--- config.mk ---
export PLATFORM = ihp-sg13g2
export DESIGN_NAME = ddr_local_master
export DESIGN_NICKNAME = d
export VERILOG_FILES = /design/src/rtl/ddr_local_pkg.sv /design/src/rtl/ddr_local_fifo.sv /design/src/rtl/ddr_local_master.sv
export SDC_FILE = /design/constraint.sdc
export NUM_CORES = 2
export LEC_CHECK = 0
export BUFFER_PORTS_ARGS = -buffer_cell sg13g2_buf_2
export CAP_MARGIN = 15
export CELL_PAD_IN_SITES_DETAIL_PLACEMENT = 1
export CELL_PAD_IN_SITES_GLOBAL_PLACEMENT = 1
export CORE_MARGIN = 22
export CORE_UTILIZATION = 50
export CTS_CLUSTER_SIZE = 8
export DETAILED_ROUTE_END_ITERATION = 12
export PLACE_DENSITY = 0.9
export SLEW_MARGIN = 20
export SYNTH_ARGS = -nofsm -noshare
export SYNTH_HDL_FRONTEND = slang
export SYNTH_HIERARCHICAL = 1
export SYNTH_SLANG_ARGS = --single-unit
export TNS_END_PERCENT = 5
--- constraint.sdc ---
create_clock -name clock -period 3.6 [get_ports clock]
set_clock_uncertainty 0.2 [all_clocks]
set_input_delay 0 -clock clock [delete_from_list [all_inputs] [get_ports clock]]
set_output_delay 0 -clock clock [all_outputs]
set_load 0.05 [all_outputs]
--- src/rtl/ddr_local_pkg.sv ---
// Shared types for the DDR local-port master.
// Default widths, FSM state encoding and the tag-FIFO entry.
package ddr_local_pkg;

  localparam int DEF_ADDR_W = 26;
  localparam int DEF_DATA_W = 128;
  localparam int DEF_TAG_W  = 4;

  typedef enum logic [2:0] {
    S_INIT,
    S_IDLE,
    S_WRITE,
    S_RDWAIT,
    S_READ
  } state_t;

  typedef struct packed {
    logic [DEF_TAG_W-1:0] tag;
    logic [2:0]           size;
  } tag_ent_t;

endpackage

--- src/rtl/ddr_local_fifo.sv ---
// Show-ahead synchronous FIFO with occupancy count.
// Ports: clock/reset, push/din, pop/dout, count.
module ddr_local_fifo #(
  parameter int WIDTH = 8,
  parameter int DEPTH = 4
) (
  input  logic                     clock,
  input  logic                     reset,
  input  logic                     push,
  input  logic [WIDTH-1:0]         din,
  input  logic                     pop,
  output logic [WIDTH-1:0]         dout,
  output logic [$clog2(DEPTH):0]   count
);

  localparam int AW = $clog2(DEPTH);

  logic [WIDTH-1:0] mem [DEPTH];
  logic [AW-1:0]    wp;
  logic [AW-1:0]    rp;
  logic             full;
  logic             empty;
  logic             do_push;
  logic             do_pop;

  assign full    = count == (AW+1)'(DEPTH);
  assign empty   = count == '0;
  assign do_push = push & ~full;
  assign do_pop  = pop & ~empty;
  assign dout    = mem[rp];

  always_ff @(posedge clock) begin
    if (do_push) mem[wp] <= din;
  end

  always_ff @(posedge clock or posedge reset) begin
    if (reset) begin
      wp    <= '0;
      rp    <= '0;
      count <= '0;
    end else begin
      if (do_push) wp <= wp + 1'b1;
      if (do_pop)  rp <= rp + 1'b1;
      count <= count + (AW+1)'(do_push)
                     - (AW+1)'(do_pop);
    end
  end

endmodule

--- src/rtl/ddr_local_master.sv ---
// Local-port initiator: request/wdata streams to local_* bursts.
// Ports: req_*, wdat_*, resp_*, wack_*, err, local_* controller side.
module ddr_local_master
  import ddr_local_pkg::*;
#(
  parameter int ADDR_W    = DEF_ADDR_W,
  parameter int DATA_W    = DEF_DATA_W,
  parameter int TAG_W     = DEF_TAG_W,
  parameter int MAX_BURST = 4,
  parameter int RD_DEPTH  = 16,
  parameter int OUTSTD    = 4,
  localparam int BE_W     = DATA_W / 8
) (
  input  logic              clock,
  input  logic              reset,
  input  logic              req_valid,
  output logic              req_ready,
  input  logic              req_write,
  input  logic [ADDR_W-1:0] req_addr,
  input  logic [2:0]        req_size,
  input  logic [TAG_W-1:0]  req_tag,
  input  logic              wdat_valid,
  output logic              wdat_ready,
  input  logic [DATA_W-1:0] wdat_data,
  input  logic [BE_W-1:0]   wdat_be,
  output logic              resp_valid,
  input  logic              resp_ready,
  output logic [DATA_W-1:0] resp_data,
  output logic [TAG_W-1:0]  resp_tag,
  output logic              resp_last,
  output logic              wack_valid,
  output logic [TAG_W-1:0]  wack_tag,
  output logic [1:0]        err,
  output logic [ADDR_W-1:0] local_address,
  output logic              local_write_req,
  output logic              local_read_req,
  output logic              local_burstbegin,
  output logic [DATA_W-1:0] local_wdata,
  output logic [BE_W-1:0]   local_be,
  output logic [2:0]        local_size,
  input  logic              local_ready,
  input  logic              local_rdata_valid,
  input  logic              local_init_done,
  input  logic [DATA_W-1:0] local_rdata
);

  localparam int CW  = $clog2(RD_DEPTH) + 1;
  localparam int TCW = $clog2(OUTSTD) + 1;
  localparam int RW  = DATA_W + TAG_W + 1;

  state_t            state;
  logic [ADDR_W-1:0] addr_q;
  logic [2:0]        size_q;
  logic [TAG_W-1:0]  tag_q;
  logic [2:0]        wbeat;
  logic [2:0]        rbeat;
  logic [CW-1:0]     credits;
  logic              err_size;
  logic              err_orphan;

  tag_ent_t          tf_din;
  tag_ent_t          tf_dout;
  logic              tf_push;
  logic              tf_pop;
  logic [TCW-1:0]    tf_count;
  logic              tf_empty;
  logic              tf_full;

  logic [RW-1:0]     rf_din;
  logic [RW-1:0]     rf_dout;
  logic              rf_push;
  logic              rf_pop;
  logic [CW-1:0]     rf_count;

  logic size_ok;
  logic wr_acc;
  logic reserve;
  logic rd_last;

  assign size_ok = (req_size != 3'd0) &&
                   (req_size <= 3'(MAX_BURST));
  assign wr_acc  = (state == S_WRITE) &&
                   wdat_valid && local_ready;
  assign reserve = (state == S_RDWAIT) &&
                   (credits >= CW'(size_q)) &&
                   !tf_full;
  assign req_ready = state == S_IDLE;
  assign err       = {err_orphan, err_size};

  always_ff @(posedge clock or posedge reset) begin
    if (reset) begin
      state      <= S_INIT;
      addr_q     <= '0;
      size_q     <= '0;
      tag_q      <= '0;
      wbeat      <= '0;
      wack_valid <= 1'b0;
      wack_tag   <= '0;
      err_size   <= 1'b0;
    end else begin
      wack_valid <= 1'b0;
      unique case (state)
        S_INIT: if (local_init_done) state <= S_IDLE;
        S_IDLE: if (req_valid) begin
          addr_q <= req_addr;
          size_q <= size_ok ? req_size : 3'd1;
          tag_q  <= req_tag;
          wbeat  <= '0;
          if (!size_ok) err_size <= 1'b1;
          state  <= req_write ? S_WRITE : S_RDWAIT;
        end
        S_WRITE: if (wr_acc) begin
          if (wbeat == size_q - 3'd1) begin
            wack_valid <= 1'b1;
            wack_tag   <= tag_q;
            state      <= S_IDLE;
          end else begin
            wbeat <= wbeat + 3'd1;
          end
        end
        S_RDWAIT: if (reserve) state <= S_READ;
        S_READ: if (local_ready) state <= S_IDLE;
        default: state <= S_INIT;
      endcase
    end
  end

  always_comb begin
    local_address    = '0;
    local_size       = '0;
    local_write_req  = 1'b0;
    local_read_req   = 1'b0;
    local_burstbegin = 1'b0;
    local_wdata      = '0;
    local_be         = '0;
    wdat_ready       = 1'b0;
    unique case (state)
      S_WRITE: begin
        local_address    = addr_q;
        local_size       = size_q;
        local_write_req  = wdat_valid;
        local_wdata      = wdat_data;
        local_be         = wdat_be;
        wdat_ready       = local_ready;
        local_burstbegin = wdat_valid &&
                           (wbeat == 3'd0);
      end
      S_READ: begin
        local_address    = addr_q;
        local_size       = size_q;
        local_read_req   = 1'b1;
        local_burstbegin = 1'b1;
      end
      default: ;
    endcase
  end

  // Credits count free response slots not yet promised to a burst.
  always_ff @(posedge clock or posedge reset) begin
    if (reset) credits <= CW'(RD_DEPTH);
    else credits <= credits
                  - (reserve ? CW'(size_q) : '0)
                  + CW'(rf_pop);
  end

  assign tf_empty = tf_count == '0;
  assign tf_full  = tf_count == TCW'(OUTSTD);
  assign tf_din   = '{tag: tag_q, size: size_q};
  assign tf_push  = (state == S_READ) && local_ready;
  assign rd_last  = (rbeat + 3'd1) == tf_dout.size;
  assign tf_pop   = local_rdata_valid && !tf_empty &&
                    rd_last;
  assign rf_push  = local_rdata_valid && !tf_empty;
  assign rf_din   = {local_rdata, tf_dout.tag, rd_last};
  assign rf_pop   = resp_valid && resp_ready;

  always_ff @(posedge clock or posedge reset) begin
    if (reset) begin
      rbeat      <= '0;
      err_orphan <= 1'b0;
    end else if (local_rdata_valid) begin
      if (tf_empty)     err_orphan <= 1'b1;
      else if (rd_last) rbeat <= '0;
      else              rbeat <= rbeat + 3'd1;
    end
  end

  ddr_local_fifo #(
    .WIDTH ($bits(tag_ent_t)),
    .DEPTH (OUTSTD)
  ) u_tag_fifo (
    .clock (clock),
    .reset (reset),
    .push  (tf_push),
    .din   (tf_din),
    .pop   (tf_pop),
    .dout  (tf_dout),
    .count (tf_count)
  );

  ddr_local_fifo #(
    .WIDTH (RW),
    .DEPTH (RD_DEPTH)
  ) u_resp_fifo (
    .clock (clock),
    .reset (reset),
    .push  (rf_push),
    .din   (rf_din),
    .pop   (rf_pop),
    .dout  (rf_dout),
    .count (rf_count)
  );

  assign resp_valid = rf_count != '0;
  assign resp_data  = resp_valid ?
                      rf_dout[RW-1 -: DATA_W] : '0;
  assign resp_tag   = resp_valid ?
                      rf_dout[TAG_W:1] : '0;
  assign resp_last  = resp_valid && rf_dout[0];

endmodule
Yosys cells after proc, flatten, opt, wreduce, memory -nomap -nowiden
Memory sizes are Yosys's and may differ from the RTL's.
Cells that the tools add are included.

word-level totals
  register bits = 74
  bits in writable memories = 2156
  input port bits = 314
  output and inout port bits = 319
  logic and storage cells = 118
  memories kept = 2

memory list
  memory           depth  bits a word  rd ports  clocked after Yosys merged registers in  write ports  line                  text
  u_resp_fifo.mem  16     133          1         0                                        1            ddr_local_fifo.sv:18  logic [WIDTH-1:0] mem [DEPTH];
  u_tag_fifo.mem   4      7            1         0                                        1            ddr_local_fifo.sv:18

operators by class
  $add $sub $neg = 13
  magnitude comparators = 2
  equality and inequality tests = 15
  multiplexer cells = 32
  bitwise gates (word level) = 9
  reduce and logical (&&, ||, !) cells = 28

operators by type and width
  kind                                                              number
  128-bit 2-to-1 mux                                                2
  3-bit 2-to-1 mux                                                  13
  26-bit 2-to-1 mux                                                 1
  16-bit 2-to-1 mux                                                 1
  3-bit case mux with 5 select lines                                1
  2-bit inequality test (second input constant)                     6
  1-bit logical AND                                                 11
  1-bit 2-to-1 mux                                                  11
  5-bit by 1-bit adder with 5-bit output                            2
  3-bit logical NOT                                                 3
  4-bit by 1-bit adder with 4-bit output (second input constant)    2
  3-bit by 1-bit adder with 3-bit output (second input constant)    2
  3-bit by 2-bit == test with 1-bit output (second input constant)  2
  3-bit == test                                                     2
  3-bit == test (second input constant)                             2
  3-bit case mux with 2 select lines                                1
  2-bit AND reduction                                               3
  3-bit AND reduction                                               2
  6-bit AND reduction                                               1
  5-bit == test (second input constant)                             1
  5-bit by 3-bit greater-or-equal comparator with 1-bit output      1
  5-bit logical NOT                                                 1
  1-bit inverter                                                    5
  5-bit nonzero test                                                1
  other kinds (17)                                                  22

Longest topological paths before layout
  word-level depth = 6
  mapped depth = 12
  gate-level depth less buffers = 10

Cells and area by module
The synthesis kept the hierarchy.

modules (own cells, without submodules)
  module                         times used  cells each  area an instance (um2)  seq. area each (um2)
  ddr_local_fifo at u_resp_fifo  1           6222        184416.3                104885.0
  ddr_local_master               1           602         8012.4                  2645.4
  ddr_local_fifo at u_tag_fifo   1           117         3031.9                  1714.6

Worst setup path before layout
OpenSTA, ideal clock, no wires.

  path kind = flip-flop to flip-flop
  from = reg u_tag_fifo.rp[0]
  to = reg u_tag_fifo.count[2]
  library setup time = 120 ps
  arrival = 1607 ps
  required time = 3280 ps
  path slack = 1672 ps
  stages on the path, launching flop included = 12
  path buffers = 2
  period minus slack after synthesis = 1928 ps
  path through = dfrbpq_1 > buf_2 > mux4_1 > xnor2_1 > mux2_1 > nand3b_1 > o21ai_1 > and2_1 > buf_2 > nor2b_1 > and4_2 > nor3_1

RTL lines
  what                      line                  text
  start: declaration        ddr_local_fifo.sv:20  logic [AW-1:0] rp;
  start signal: assignment  ddr_local_fifo.sv:43  if (do_pop) rp <= rp + 1'b1;
  end signal: assignment    ddr_local_fifo.sv:44  count <= count + (AW+1)'(do_push)
  end: declaration          ddr_local_fifo.sv:13  output logic [$clog2(DEPTH):0] count

Worst setup path in the final report
  from = reg u_resp_fifo.rp[0]
  to = out resp_data[74]

between the ends
  word-level cells in the longest chain between the ends = 2

ends and longest elaborated chain
  what                      line                     text
  start: declaration        ddr_local_fifo.sv:20
  start signal: assignment  ddr_local_fifo.sv:43
  memory read 16 x 133 bit  -
  net rf_dout[79]           ddr_local_master.sv:70   logic [RW-1:0] rf_dout;
  128-bit 2-to-1 mux        ddr_local_master.sv:215  assign resp_data = resp_valid ?
  end: declaration          ddr_local_master.sv:28   output logic [DATA_W-1:0] resp_data,

The timed path passes the listed nets, and every way through them passes these cells.

==> results.md <==
* Status: finished with violations
* Violated checks: fanout limit
* CP max stage delay at slightly above 400 ps
* Nets at about 11000
* Levels on crit path at 9
* Hold depth at 3
* Crit-path leading delay family: buffers and inverters
* CTS tree: done
* Via Count at 72120
* Root Driver: buf_16
* CP bufs+invs at 5
* Syn avg cell area at 28.16 um2
* Hpwl dp at 318.6 mm
* Core Area at roughly 400000 um2
* Clock buffer count from CTS at 360
* Internal Pwr Total at 0.06799 W
* Cell count after synthesis at 6941
* Clock sink count at between 2000 and 2500
* Worst setup EP type: output pin
* 1st-iter DRT viols at 5037
* P per Cell Area at 389.2 nW/um2
* Pin count of the biggest net entering global routing at 17
* Global-route wire length before repair at between 600 and 700 mm
* Final worst-path cycle share at 89.81%
* Switching power at 0.02303 W
* Sequential area share after synthesis at 55.89%
* Fillcell total at 21490
* Starting Density at 50.15%
* Vias in the first global route at 75470
* Largest family of logic cells by synthesized area: multiplexers
* Slew @ Worst Pin at 1018 ps
* Clk pwr share at approximately 27%
* Required time of the critical path at 3400 ps
* Initial antenna violation count at 15
* Die Span X at 669.2 um
* Simple-Gate Fraction of Synth Area at 4.363%
* Worst path cell trace: buf_4 > buf_1 > buf_1 > buf_1 > mux4_1 > a22oi_1 > nand2_1 > and2_1 > buf_2
* Reg power frac at 46.0%
* VDD IR max at 5.798 mV
* Relative slew slack at 59.41%
* Area growth from synthesis to layout at 19.65%
* Mapped Area at 195500 um2
* GRT Util Overall at 13.44%
* Io pins at approximately 630
* # port buffers at roughly 630
* Final WL at approximately 500 mm
* Startpoint Class: register
* H-tree depth at 6
* Non-Filler Instances at roughly 11000
* Clk pin slew, worst setup/hold paths at 20 ps
* Logic pwr share at 26.9%
* Routed wire per std cell at 47.00 um
* Compound-Gate Fraction of Synth Area at 0.7903%
* #FFs+latches synth at 2230
* Final hold slack at 49.51 ps
* Antenna Nets Post-Route at 0
* Xor and xnor area share after synthesis at 0.1634%
* Minimum clock period at 3233 ps
* Worst R2R Path Depth at 9
* Die area at 447900 um2
* Final setup fails at 0
* CP most frequent cell: buf_1
* Layout cell share with drive strength beyond 1 at 10.95%
* Vias per cell at 6.712
* Critical R2R Capture: u_resp_fifo/mem[3][99]
* Unique cell type count in the Yosys netlist at 39
* Clk buf depth at 4
* Post-route setup TNS at 0 ps
* Crit path to: resp_data[74]
* Worst-Skew Late Latency at 470 ps
* Number of hold violations in the final report at 0
* # Taps at 0
* Sw frac at 25.30%
* R2R Setup Slk at 860 ps
* RSZ-0062 raised after global routing: false
* Max-fanout violation count at 1
* CP Max Fanout at 8
* Max-Cap Viols at 0
* Yosys warnings at 5
* CP startpoint: u_resp_fifo/rp[0]
* Die Span Y at 669.2 um
* Drt first pass iters at 5
* RePlAce Congestion at 0.4956
* Critical path arrival at 3030 ps
* Setup CP Type: reg2out
* FMAX at ~0.31 GHz
* Remaining DRCs at 0
* Placed cells at about 10000
* Pins over their slew limit at 0
* Slowest CP cell: buf_1
* P_leak at between 10000 and 15000 nW
* Post-CTS setup buffer count at 0
* Reg2reg start: u_tag_fifo/count[0]
* Flip-flop and latch area at between 100000 and 150000 um2
* Multiplexer share of the synthesized area at 30.87%
* Core Rows at 165
* Multi-input logic area at ~71000 um2
* Remaining global-route overflow at 0
* Hold WC Path Type: in2out
layout make-up:
type / count / area share (%)
diodes: 1 / 0.002327
clock buffers: 401 / 7.777
clock inverters: 1 / 0.003103
inverters: 21 / 0.05043
multi-input cells: 3894 / 30.25
flip-flops and latches: 2230 / 46.71
tie cells: 2156 / 6.691
repair buffers: 2042 / 8.518
power groups by stage:
stage / Combinational [W] / Sequential (W) / Clock [W]
after CTS: 0.0240 / 0.0417 / 0.0243
after global routing: 0.0258 / 0.0421 / 0.0255
after floorplan: 0.0177 / 0.0410 / 0
after detailed placement: 0.0231 / 0.0418 / 0
final: 0.0245 / 0.0419 / 0.0247
after global placement: 0.0228 / 0.0415 / 0
timing repair:
item,CTS,global route
gates resized for setup,0,0
hold buffers,378,7
hold endpoints to repair,2176,38
cell usage after synthesis:
cell type  number  share of area [%]
a21o_1         11              0.071
a21o_2          2              0.015
a21oi_1        14              0.065
a21oi_2         2              0.015
a221oi_1        5              0.037
a22oi_1        79               0.44
and2_1        315                1.5
and3_1          4              0.026
and4_1          5              0.037
and4_2          1             0.0084
buf_1         338                1.3
buf_16        221                5.1
buf_2         143               0.66
buf_4          66               0.49
buf_8          26               0.31
dfrbpq_1     2230                 56
inv_1          19              0.053
inv_2           2             0.0074
mux2_1       2194                 20
mux4_1        539                 11
nand2_1        69               0.26
nand2b_1       21              0.097
nand2b_2        5              0.037
nand3_1        12              0.056
nand3b_1       10              0.065
nand4_1         7              0.039
nor2_1        400                1.5
nor2_2         10              0.056
nor2b_1         9              0.042
nor2b_2         2              0.013
nor3_1         16              0.074
nor4_1         98               0.55
nor4_2          2              0.022
o21ai_1        32               0.15
or2_1           6              0.028
or3_1           2              0.013
tiehi           2             0.0074
xnor2_1        18               0.13
xor2_1          4              0.030
cells in the final DEF, fill, tap and decap left out, drive strengths merged, types with 6 or more instances in the layout:
cell type       n
or2             6
mux2         2194
nor3           16
nor2          410
and4            6
mux4          539
dfrbpq       2230
nand2b         26
inv            22
o21ai          32
xnor2          18
nor4          100
nand2          69
buf          2058
nand4           7
a22oi          79
nand3          12
tiehi        2156
a21o           13
nor2b          11
dlygate4sd3   385
and2          315
a21oi          16
nand3b         10
flip-flops by register name (all words and copies together), names as in the netlist:
name	flops
u_resp_fifo/mem	2128
u_tag_fifo/mem	28
addr_q	26
credits	5
u_resp_fifo/count	5
tag_q	4
u_resp_fifo/rp	4
u_resp_fifo/wp	4
wack_tag	4
rbeat	3
size_q	3
state	3
u_tag_fifo/count	3
wbeat	3
u_tag_fifo/rp	2
u_tag_fifo/wp	2
err_orphan	1
err_size	1
wack_valid	1
how the worst min path moves through the flow:
stage                    startpoint                      end  slack [ps]
floorplan               req_size[2]                size_q[2]         -90
global placement        req_addr[5]                addr_q[5]          -7
detailed placement      req_addr[9]                addr_q[9]          -4
CTS                 local_rdata[55]   u_resp_fifo/mem[1][60]         0.2
global route        local_rdata[71]  u_resp_fifo/mem[15][76]           3
finish                wdat_data[56]          local_wdata[56]          50
metal layers:
layer   vias to the layer above  wire, um  GRT usage, %
Metal5                        -       218             0
Metal1                    32870         -             -
Metal4                       27     25770        0.9486
Metal2                    36760    291200         36.10
Metal3                     2474    187900         18.51
per-stage QoR:
step / utilization [%] / area [um2] / setup slack, ps / total power (W)
finish: 60.00 / 233900 / 366.7 / 0.09103
global route: 60.00 / 233900 / 88.03 / 0.09341
CTS: 59.97 / 233800 / 220.0 / 0.08994
detailed placement: 53.72 / 209400 / 897.3 / 0.06492
global placement: 53.72 / 209400 / 960.4 / 0.06425
floorplan: - / 211100 / 1673 / 0.05865
worst register-to-register path: stages (launching register included):
cell and delay [ps]:
dfrbpq_1 210, nor3_1 70, nand2b_1 190, inv_1 160
nand2_1 110, a21o_2 220, nor2_2 420, buf_1 440
buf_1 360, mux2_1 240
kinds of logic (layout without fill, tap and decap cells):
| kind of cell | count (synthesis) | after routing |
|---|---|---|
| buffers and inverters | 815 | 2465 |
| XOR/XNOR | 22 | 22 |
| AO/OA/AOI/OAI | 145 | 145 |
| multiplexers | 2733 | 2733 |
| flip-flops | 2230 | 2230 |
| other | 2 | 2157 |
| AND/OR/NAND/NOR | 994 | 994 |
No activity file was read; power rests on OpenSTA's default activity.
